<file path="config.mk">
export PLATFORM = ihp-sg13g2
export DESIGN_NAME = mem_match_scoreboard
export DESIGN_NICKNAME = d
export VERILOG_FILES = /design/src/rtl/mem_match_scoreboard.sv
export SDC_FILE = /design/constraint.sdc
export NUM_CORES = 1
export LEC_CHECK = 0
export BUFFER_PORTS_ARGS = -buffer_cell sg13g2_buf_4
export CAP_MARGIN = 40
export CORE_UTILIZATION = 50
export DETAILED_ROUTE_END_ITERATION = 12
export GPL_TIMING_DRIVEN = 0
export MAX_ROUTING_LAYER = Metal4
export PLACE_DENSITY = 0.77
export SLEW_MARGIN = 20
export SYNTH_ARGS = -nofsm -noshare
export SYNTH_HDL_FRONTEND = slang
export SYNTH_SLANG_ARGS = --single-unit
</file>
<file path="constraint.sdc">
create_clock -name clk -period 1.2 [get_ports clk]
set_input_delay 0.3 -clock clk [delete_from_list [all_inputs] [get_ports clk]]
set_output_delay 0.3 -clock clk [all_outputs]
set_load 0.01 [all_outputs]
</file>
<file path="src/rtl/mem_match_scoreboard.sv">
// Turn and score engine for the N-player card-matching game: pairs picks into turns,
// credits matches, rotates the active player on a miss, and ranks players at game end.
module mem_match_scoreboard #(
  parameter int NUM_PLAYERS = 2,
  parameter int NUM_PAIRS   = 8,
  parameter int SYM_W       = 4,
  localparam int PW         = (NUM_PLAYERS > 2) ? $clog2(NUM_PLAYERS) : 1,
  localparam int SCW        = $clog2(NUM_PAIRS + 1)
) (
  input  logic                       clk,
  input  logic                       rst,
  input  logic                       new_game,
  input  logic                       pick_valid,
  input  logic                       pick_empty,
  input  logic [SYM_W-1:0]           pick_sym,
  output logic [PW-1:0]              cur_player,
  output logic                       second_pick,
  output logic                       match_pulse,
  output logic                       miss_pulse,
  output logic [NUM_PLAYERS*SCW-1:0] scores,
  output logic [SCW-1:0]             pairs_found,
  output logic                       game_over,
  output logic [PW-1:0]              winner,
  output logic                       tie
);

  typedef enum logic [1:0] {
    FIRST  = 2'd0,
    SECOND = 2'd1,
    SCAN   = 2'd2,
    DONE   = 2'd3
  } state_t;

  localparam logic [PW-1:0]  LAST_PLAYER = PW'(NUM_PLAYERS - 1);
  localparam logic [SCW-1:0] LAST_PAIR   = SCW'(NUM_PAIRS - 1);

  state_t           state_r;
  state_t           state_nxt_s;
  logic [SYM_W-1:0] sym1_r;
  logic [PW-1:0]    cur_player_r;
  logic [SCW-1:0]   score_r [NUM_PLAYERS];
  logic [SCW-1:0]   pairs_r;
  logic             match_r;
  logic             miss_r;
  logic [PW-1:0]    scan_idx_r;
  logic [SCW-1:0]   max_r;
  logic [PW-1:0]    best_r;
  logic             tie_r;

  logic             accept_s;
  logic             hit_s;
  logic             miss_s;
  logic             last_pair_s;
  logic             scan_last_s;
  logic [SCW-1:0]   scan_score_s;

  assign accept_s    = pick_valid & pick_empty & ((state_r == FIRST) | (state_r == SECOND));
  assign last_pair_s = (pairs_r == LAST_PAIR);
  assign scan_last_s = (scan_idx_r == LAST_PLAYER);

  // State register
  always_ff @(posedge clk or posedge rst) begin
    if (rst) begin
      state_r <= FIRST;
    end else begin
      state_r <= state_nxt_s;
    end
  end

  // Next-state and turn-outcome decode; new_game overrides any same-cycle pick
  always_comb begin
    state_nxt_s = state_r;
    hit_s       = 1'b0;
    miss_s      = 1'b0;
    if (new_game) begin
      state_nxt_s = FIRST;
    end else begin
      case (state_r)
        FIRST: begin
          if (accept_s) state_nxt_s = SECOND;
          else          state_nxt_s = FIRST;
        end
        SECOND: begin
          if (!accept_s) begin
            state_nxt_s = SECOND;
          end else if (pick_sym == sym1_r) begin
            hit_s       = 1'b1;
            state_nxt_s = last_pair_s ? SCAN : FIRST;
          end else begin
            miss_s      = 1'b1;
            state_nxt_s = FIRST;
          end
        end
        SCAN:    state_nxt_s = scan_last_s ? DONE : SCAN;
        DONE:    state_nxt_s = DONE;
        default: state_nxt_s = FIRST;
      endcase
    end
  end

  // Score of the player currently being ranked
  always_comb begin
    scan_score_s = '0;
    for (int p = 0; p < NUM_PLAYERS; p++) begin
      scan_score_s = (scan_idx_r == PW'(p)) ? score_r[p] : scan_score_s;
    end
  end

  // Turn datapath, scores and ranking registers
  always_ff @(posedge clk or posedge rst) begin
    if (rst) begin
      sym1_r       <= '0;
      cur_player_r <= '0;
      pairs_r      <= '0;
      match_r      <= 1'b0;
      miss_r       <= 1'b0;
      scan_idx_r   <= '0;
      max_r        <= '0;
      best_r       <= '0;
      tie_r        <= 1'b0;
      for (int p = 0; p < NUM_PLAYERS; p++) score_r[p] <= '0;
    end else if (new_game) begin
      sym1_r       <= '0;
      cur_player_r <= '0;
      pairs_r      <= '0;
      match_r      <= 1'b0;
      miss_r       <= 1'b0;
      scan_idx_r   <= '0;
      max_r        <= '0;
      best_r       <= '0;
      tie_r        <= 1'b0;
      for (int p = 0; p < NUM_PLAYERS; p++) score_r[p] <= '0;
    end else begin
      match_r <= hit_s;
      miss_r  <= miss_s;
      if (accept_s && (state_r == FIRST)) sym1_r <= pick_sym;
      if (hit_s) pairs_r <= pairs_r + SCW'(1);
      for (int p = 0; p < NUM_PLAYERS; p++) begin
        if (hit_s && (cur_player_r == PW'(p))) score_r[p] <= score_r[p] + SCW'(1);
      end
      if (miss_s) cur_player_r <= (cur_player_r == LAST_PLAYER) ? '0 : cur_player_r + PW'(1);
      // Strict > keeps the lowest index; an equal later score only raises tie
      if (state_r == SCAN) begin
        if (!scan_last_s) scan_idx_r <= scan_idx_r + PW'(1);
        if (scan_idx_r == '0) begin
          max_r  <= scan_score_s;
          best_r <= '0;
          tie_r  <= 1'b0;
        end else if (scan_score_s > max_r) begin
          max_r  <= scan_score_s;
          best_r <= scan_idx_r;
          tie_r  <= 1'b0;
        end else if (scan_score_s == max_r) begin
          tie_r  <= 1'b1;
        end
      end
    end
  end

  for (genvar g = 0; g < NUM_PLAYERS; g++) begin : g_scores
    assign scores[g*SCW +: SCW] = score_r[g];
  end

  assign cur_player  = cur_player_r;
  assign second_pick = (state_r == SECOND);
  assign match_pulse = match_r;
  assign miss_pulse  = miss_r;
  assign pairs_found = pairs_r;
  assign game_over   = (state_r == DONE);
  assign winner      = game_over ? best_r : '0;
  assign tie         = game_over & tie_r;

endmodule

</file>
==> reports/metrics.yaml, run 1 <==
run_status:
  status: "complete, but fails checks"
  violations: "negative setup slack"
detailed_routing:
  dr.pass1.iters: 4
  drc_errors: 0
  route.antenna.remaining_nets: 0
  drt-vias-per-instance: 5.91
  num_vias: 1218
  dr.first_iter.drc_count: 46
  metal3WireLength_mm: 2.09
  wl_per_cell_um: 25.1
  wl_metal4_um: 279
  finalWirelength_mm: 5.16
  drt-metal2-wl_mm: 2.80
power:
  intPower_uw: 1500
  comb_power_share_pct: 5.6
  p_leak_uw: 0.119
  p_total_uw: 1750
  p_per_area_mw_per_mm2: 511
  switching_share_pct: 14.4
  seqPwrFrac_pct: 72.9
  power_switching_uw: 252
  vdd_drop_max_mv: 5.45
  pwr-share-clk_pct: 21.5
timing:
  tightest_slew_ns: 0.423
  final_hold_viol_count: 0
  period_needed_ns: 1.37
  clock_skew_ns: 0.00302
  fanout_violations: 0
  slew_headroom_pct: 83.1
  worst_slack_ns: -0.168
  rsz0062_at_grt: "true"
  tns_ns: -2.30
  fmax_mhz: 731
  setup_viol: 19
  final_max_slew_viol_count: 0
  finalCritPeriodShare_pct: 114
placement:
  hpwl_mm: 3.84
  placed_cells: 185
  placed_area_mm2: 0.00313
  gp_congestion: 0.629
  portBuffers: 27
floorplanning:
  tapCellCount: 0
  fp.dieH_um: 108
  start_util_pct: 54.1
  core-area_mm2: 0.00493
  die_w_um: 108
  dieArea_mm2: 0.0117
  rows: 18
  ios: 28
global_routing:
  grt_max_degree: 9
  grt_pass1_vias: 1301
  antenna_found_initial: 0
  overflow: 0
  grt_pass1_wl_mm: 8.68
  grt_usage_pct: 9.23
job:
  maxCapViolations: 0
finish:
  mostFrequentLayoutCells: "32 x buf_4, 25 x dfrbpq_1, 22 x buf_1"
  final_common_cell: "buf_4"
  drive_gt1_share_pct: 28.2
  final_area_mm2: 0.00343
  fin_nets: 214
  fillerInstances: 231
  diodes: 0
  area_delta_synth_final_pct: 28.5
  fin_cells: 206
setup_path:
  crit_path_start_kind: "register"
  cp.arrival_ns: 1.44
  cp_max_fo: 8
  crit_type: "reg2reg"
  critPathRequiredTime_ns: 1.27
  endpoint_kind: "register"
yosys:
  synth.distinct_cells: 23
  synth.yosys.seq_area_share_pct: 51.4
  synthesis.nets: 158
  synth_ff_type: "dfrbpq_1"
  synth_seq_cells: 28
  synth.avg_cell_area_um2: 17.9
  synth.cell_area_mm2: 0.00267
  synth.top_cell.area_share_pct: 51.4
  synth_area_leaders: "dfrbpq_1 51%, xor2_1 6.0%, nor2_1 4.9%"
  netlist_instances: 149
  yosysTopAreaCell: "dfrbpq_1"
  ys_warn_count: 1
cts:
  insertion_delay_ns: 0.19
  clk_pin_slew_ns: 0.05
  cts_tree: "built"
  h-tree-depth: 2
  clock_sinks: 28
  ctsRootBufferMaster: "buf_4"
  cts-root-to-sink-buffers: 2
  numCtsBuffers: 5
  cts_hold_buf: 0
worst_hold_path:
  hold_class: "in2reg"
==> metal layers <==
layer	part of all wire, %	GRT usage, %	vias to the layer above
Metal5	0	-	-
Metal4	5.4	0.607	0
Metal3	40	8.78	50
Metal2	54	18.5	538
Metal1	-	-	630
==> final timing paths <==
kind,startpoint,slack [ns],end,depth (start not counted)
max in group asynchronous,rst,0.11,pairs_found[1]$_DFFE_PP0P_,5
hold / removal,pick_sym[0],0.28,sym1_r[0]$_DFFE_PP0P_,3
hold reg to reg,tie_r$_DFFE_PP0P_,0.31,tie_r$_DFFE_PP0P_,2
setup reg to reg,sym1_r[3]$_DFFE_PP0P_,-0.17,scores[5]$_DFFE_PP0P_,9
min in group asynchronous,rst,0.54,sym1_r[3]$_DFFE_PP0P_,3
setup / recovery,sym1_r[3]$_DFFE_PP0P_,-0.17,scores[5]$_DFFE_PP0P_,9
==> sequential cells by signal (all words and copies together) (netlist names) <==
signal and count:
scores 8, pairs_found 4, tie_r 1, miss_pulse 1
best_r 1, scan_idx_r 1, sym1_r 4, match_pulse 1
cur_player 1, max_r 4, state_r 2
==> cells in the mapped netlist (2+ instances only) <==
| master | count |
|---|---|
| dfrbpq_1 | 28 |
| nor2_1 | 18 |
| nand2_1 | 12 |
| xor2_1 | 11 |
| a21oi_1 | 9 |
| xnor2_1 | 9 |
| nor2b_1 | 7 |
| inv_1 | 6 |
| nand2b_1 | 6 |
| and2_1 | 5 |
| mux2_1 | 5 |
| nand4_1 | 5 |
| o21ai_1 | 5 |
| buf_1 | 4 |
| mux2_2 | 4 |
| nand3_1 | 4 |
| nor3_1 | 3 |
| a221oi_1 | 2 |
| nor3_2 | 2 |
==> critical path: stages, from the launching register on <==
cell and delay [ns]:
dfrbpq_2 0.21, xnor2_1 0.11, nand4_1 0.13, buf_1 0.11, nor4_2 0.19, buf_2 0.15, buf_8 0.09, nand3_1 0.09
xor2_1 0.12, nor2_1 0.05
==> timing repair <==
action	in CTS	in global routing
gates resized for setup	7	13
pin swaps	7	9
endpoints found under the setup margin	22	25
setup buffers	15	2
==> area by class of cell <==
cell class	instances	area (um2)	share of cell area, %
plain buffers	5	76.2	2.22
multi-input cells	109	1200	35.0
repair buffers	50	644	18.8
clock buffers	8	94.3	2.75
flip-flops and latches	28	1380	40.2
inverters	6	34.5	1.01
==> power by group through the flow <==
stage	combinational (uW)	clock, uW	sequential (uW)
after floorplan	46.1	0	1290
after global placement	76.2	0	1290
after detailed placement	86.2	0	1290
after CTS	95.6	387	1270
after global routing	108	427	1270
final	97.5	377	1280
==> cells by family (layout without fill, tap and decap cells) <==
group	Yosys count	in the layout	share of synthesized area [%]
and+or+nand+nor	64	64	21.1
DFF	28	28	51.4
xor gates and xnor gates	20	20	10.9
AOI/OAI and AO/OA	16	16	5.85
buffers and inverters	12	69	4.35
muxes	9	9	6.39
==> through the flow <==
| step | hold WS, ns | setup slack, ns | utilization, % |
|---|---|---|---|
| 5_1_grt | 0.265 | -0.280 | 69.5 |
| 6_report | 0.280 | -0.168 | 69.5 |
| 3_3_place_gp | 0.283 | -0.291 | 62.1 |
| 4_1_cts | 0.274 | -0.129 | 68.5 |
| 2_1_floorplan | 0.269 | -0.0425 | - |
| 3_5_place_dp | 0.295 | -0.425 | 63.5 |
Note: power is estimated with default switching activity, not from simulation.
==> inputs of run 2 (changes only) <==
--- a/config.mk
+++ b/config.mk
@@ -12,6 +12,8 @@
 export GPL_TIMING_DRIVEN = 0
 export MAX_ROUTING_LAYER = Metal4
 export PLACE_DENSITY = 0.77
+export RECOVER_POWER = 25
+export SETUP_SLACK_MARGIN = 0.1
 export SLEW_MARGIN = 20
 export SYNTH_ARGS = -nofsm -noshare
 export SYNTH_HDL_FRONTEND = slang
==> reports/metrics.yaml, run 2 (synthesized netlist as in run 1, its figures left out) <==
floorplanning:
  ios: 28
  die_w_um: 108
  dieArea_mm2: 0.0117
  start_util_pct: 54.1
  core-area_mm2: 0.00493
  fp.dieH_um: 108
  tapCellCount: 0
  rows: 18
setup_path:
  endpoint_kind: "register"
  timing.rr.end: "cur_player$_DFFE_PP0P_"
  cp_max_fo: 2
  cp.arrival_ns: 1.45
  crit_path_start_kind: "register"
  reg2reg_from: "sym1_r[3]$_DFFE_PP0P_"
  critPathRequiredTime_ns: 1.28
  reg2reg_setup_slack_ns: -0.17
  r2r_cells: 13
  crit_type: "reg2reg"
timing:
  clock_skew_ns: 0.00916
  holdWs_ns: 0.265
  slew_headroom_pct: 84.0
  final_max_slew_viol_count: 0
  setup_viol: 21
  finalCritPeriodShare_pct: 114
  worst_slack_ns: -0.170
  period_needed_ns: 1.37
  fmax_mhz: 730
  final_hold_viol_count: 0
  tightest_slew_ns: 0.400
  rsz0062_at_grt: "true"
  fanout_violations: 0
global_routing:
  grt_usage_pct: 8.75
  grt_pass1_wl_mm: 8.34
  grt_max_degree: 9
  overflow: 0
  grt_pass1_vias: 1316
  antenna_found_initial: 0
worst_hold_path:
  hp-start: "pick_sym[3]"
  hold_path_end: "sym1_r[3]$_DFFE_PP0P_"
  hold_class: "in2reg"
  whs_path_depth: 3
detailed_routing:
  drc_errors: 0
  metal3WireLength_mm: 2.06
  route.antenna.remaining_nets: 0
  dr.pass1.iters: 4
  wl_per_cell_um: 23.0
  finalWirelength_mm: 5.14
  wl_metal4_um: 173
  drt-metal2-wl_mm: 2.90
  dr.first_iter.drc_count: 91
  drt-vias-per-instance: 5.66
  num_vias: 1263
run_status:
  violations: "negative setup slack"
  status: "complete, but fails checks"
finish:
  fin_cells: 223
  regArea_mm2: 0.00138
  fillerInstances: 224
  largest_reg_flops: 8
  diodes: 0
  area_delta_synth_final_pct: 34.1
  drive_gt1_share_pct: 27.4
  fin_nets: 231
  final_common_cell: "buf_1"
  multi_input_area_mm2: 0.00121
  mostFrequentLayoutCells: "37 x buf_1, 28 x buf_4, 24 x dfrbpq_1"
power:
  vdd_drop_max_mv: 4.38
  p_per_area_mw_per_mm2: 490
  p_leak_uw: 0.110
cts:
  h-tree-depth: 2
  insertion_delay_ns: 0.20
  clk_pin_slew_ns: 0.05
  cts_tree: "built"
  cts-root-to-sink-buffers: 2
  clock_sinks: 28
  ctsRootBufferMaster: "buf_4"
  numCtsBuffers: 5
placement:
  gp_congestion: 0.632
  placed_cells: 185
  portBuffers: 27
  hpwl_mm: 3.73
  dp_slack_ns: -0.441
job:
  maxCapViolations: 0
run 2: cell count changes in the layout (fill, tap and decap cells not counted), sizes merged:
cell,delta
dlygate4sd2,+1
buf,+16
run 2: worst max path at each step:
stage	startpoint	end	slack [ns]	cells after the start
3_5_place_dp	pick_sym[2]	scores[5]$_DFFE_PP0P_	-0.44	9
5_1_grt	sym1_r[3]$_DFFE_PP0P_	cur_player$_DFFE_PP0P_	-0.22	13
6_report	sym1_r[3]$_DFFE_PP0P_	cur_player$_DFFE_PP0P_	-0.17	13
3_3_place_gp	pick_sym[2]	scores[2]$_DFFE_PP0P_	-0.26	8
2_1_floorplan	scan_idx_r$_DFFE_PP0P_	max_r[3]$_DFFE_PP0P_	-0.04	7
4_1_cts	scan_idx_r$_DFFE_PP0P_	max_r[2]$_DFFE_PP0P_	-0.11	8
run 2: per-stage QoR:
stage          TNS, ns  area (um2)  power [uW]  utilization [%]
2_1_floorplan   -0.333        2680        1340                -
3_3_place_gp     -4.10        3070        1370             62.2
3_5_place_dp     -4.84        3130        1380             63.5
4_1_cts         -0.932        3510        1760             71.1
5_1_grt          -3.73        3580        1810             72.6
6_report         -2.29        3580        1750             72.6
run 2: metal layers:
layer   up-vias  global-route usage (%)  part of all wire [%]
Metal3       37                    8.81                    40
Metal1      665                       -                     -
Metal2      561                    17.1                    56
Metal5        -                       -                     0
Metal4        0                   0.324                   3.4
run 2: repair_timing:
item	4_1_cts	5_1_grt
resized for setup	22	4
pin swaps	11	5
cloned	0	0
hold buffers	0	0
setup endpoints to repair	23	30
setup buffers	23	7
run 2: worst max-delay path, stage by stage (launching register included):
cell and delay [ns]:
dfrbpq_2 0.20, xnor2_1 0.08, nand4_1 0.21, buf_1 0.12, buf_1 0.06, buf_1 0.06
buf_1 0.06, buf_1 0.06, buf_1 0.06, buf_1 0.06, buf_1 0.07, nand2_2 0.05
xor2_1 0.10, nor2_1 0.04
run 2: cell type report:
cell class / count / share of cell area, %
Buffer: 6 / 2.38
Clock buffer: 8 / 2.64
Inverter: 6 / 1.06
Multi-Input combinational cell: 109 / 33.7
Sequential cell: 28 / 38.5
Timing Repair Buffer: 66 / 21.7
run 2: power breakdown:
| part | switching, uW | internal (uW) |
|---|---|---|
| Sequential | 5.66 | 1270 |
| Clock | 196 | 182 |
| Combinational | 51.1 | 47.9 |
| Total | 253 | 1500 |
==> inputs of run 3 (changes only) <==
--- a/config.mk
+++ b/config.mk
@@ -11,7 +11,7 @@
 export DETAILED_ROUTE_END_ITERATION = 12
 export GPL_TIMING_DRIVEN = 0
 export MAX_ROUTING_LAYER = Metal4
-export PLACE_DENSITY = 0.77
+export PLACE_DENSITY = 0.82
 export RECOVER_POWER = 25
 export SETUP_SLACK_MARGIN = 0.1
 export SLEW_MARGIN = 20
==> reports/metrics.yaml, run 3 (synthesized netlist as in run 1, its figures left out) <==
run_status:
  status: "complete, but fails checks"
  violations: "negative setup slack"
floorplanning:
  fp.dieH_um: 108
  tapCellCount: 0
  start_util_pct: 54.1
  ios: 28
  rows: 18
  dieArea_mm2: 0.0117
  die_w_um: 108
  core-area_mm2: 0.00493
cts:
  ctsRootBufferMaster: "buf_4"
  insertion_delay_ns: 0.20
  clk_pin_slew_ns: 0.05
  cts_tree: "built"
  clock_sinks: 28
  h-tree-depth: 2
  cts-root-to-sink-buffers: 2
  cts_hold_buf: 0
  numCtsBuffers: 5
global_routing:
  grt_pass1_vias: 1299
  gr-usage-metal3_pct: 9.44
  metal4_usage_pct: 0
  antenna_found_initial: 0
  grt_pass1_wl_mm: 8.71
  grt.busiest_layer: "Metal2"
  grt_max_degree: 9
  overflow: 0
  grtUsagemetal2_pct: 18.5
  grt_usage_pct: 9.34
detailed_routing:
  drc_errors: 0
  num_vias: 1276
  wl_per_cell_um: 25.6
  dr.first_iter.drc_count: 87
  drt-vias-per-instance: 5.85
  dr.pass1.iters: 4
  finalWirelength_mm: 5.58
  route.antenna.remaining_nets: 0
power:
  p_per_area_mw_per_mm2: 486
  vdd_drop_max_mv: 9.19
  p_leak_uw: 0.114
placement:
  hpwl_mm: 3.79
  placed_area_mm2: 0.00313
  dp_slack_ns: -0.440
  gp_congestion: 0.625
  portBuffers: 27
finish:
  final_area_mm2: 0.00363
  mostFrequentLayoutCells: "29 x buf_1, 24 x dfrbpq_1, 24 x buf_4"
  area_delta_synth_final_pct: 36.0
  fin_nets: 226
  drive_gt1_share_pct: 30.7
  final_core_util_pct: 73.5
  diodes: 0
  largest_reg_flops: 8
  final_common_cell: "buf_1"
timing:
  worst_slack_ns: -0.122
  tightest_slew_ns: 0.249
  period_needed_ns: 1.32
  final_hold_viol_count: 0
  holdWs_ns: 0.272
  finalCritPeriodShare_pct: 110
  rsz0062_at_grt: "true"
  final_max_slew_viol_count: 0
  slew_headroom_pct: 90.1
  fanout_violations: 0
  fmax_mhz: 756
  clock_skew_ns: 0.00443
  setup_viol: 20
setup_path:
  cp_max_fo: 6
  cp.arrival_ns: 1.39
  r2r_cells: 9
  critPathRequiredTime_ns: 1.27
  crit_type: "reg2reg"
  crit_path_start_kind: "register"
  endpoint_kind: "register"
job:
  maxCapViolations: 0
worst_hold_path:
  hold_class: "in2reg"
  whs_path_depth: 3
run 3: changes by cell type in the layout (fill, tap and decap cells not counted), sizes merged:
| cell | previous run | this run |
|---|---|---|
| buf | 79 | 72 |
| dlygate4sd2 | 1 | 3 |
run 3: worst max-delay path, stage by stage (launching register included):
cell	delay, ns
dfrbpq_2	0.21
buf_16	0.08
mux2_2	0.19
xnor2_1	0.11
and2_1	0.10
a221oi_1	0.20
buf_1	0.13
buf_1	0.07
o21ai_1	0.06
o21ai_1	0.05
run 3: area by class of cell:
type,instances,area [um2]
plain buffers,6,85.3
clock buffers,8,94.3
fillers,208,1300
inverters,6,49.0
multi-input cells,109,1220
flip-flops and latches,28,1380
repair buffers,61,798
run 3: what timing repair did:
| action | 4_1_cts | 5_1_grt |
|---|---|---|
| gates resized for setup | 21 | 19 |
| endpoints found under the setup margin | 23 | 37 |
| pin swaps | 11 | 3 |
| setup buffers | 18 | 7 |
| cloned | 0 | 0 |
run 3: metrics by stage:
stage / instances / power [uW] / setup TNS (ns)
2_1_floorplan: 149 / 1340 / -0.333
5_1_grt: 218 / 1810 / -4.03
4_1_cts: 211 / 1760 / -0.892
3_5_place_dp: 185 / 1380 / -5.98
6_report: 218 / 1760 / -1.55
3_3_place_gp: 176 / 1370 / -3.72
run 3: where the power goes:
part	internal [uW]	switching (uW)
clock network	182	204
logic	48.1	52.1
registers	1270	5.95
run 3: final timing paths:
check | start | endpoint | slack, ns
setup reg to reg | scan_idx_r$_DFFE_PP0P_ | tie_r$_DFFE_PP0P_ | -0.12
min in group asynchronous | rst | sym1_r[2]$_DFFE_PP0P_ | 0.69
setup / recovery | scan_idx_r$_DFFE_PP0P_ | tie_r$_DFFE_PP0P_ | -0.12
max in group asynchronous | rst | scores[1]$_DFFE_PP0P_ | 0.04
hold / removal | pick_sym[0] | sym1_r[0]$_DFFE_PP0P_ | 0.27
hold reg to reg | tie_r$_DFFE_PP0P_ | tie_r$_DFFE_PP0P_ | 0.30
run 3: per-layer routing:
layer / share of wire [%] / routed length, um
Metal2: 56 / 3130
Metal4: 2.9 / 163
Metal3: 41 / 2280
Metal5: 0 / 0
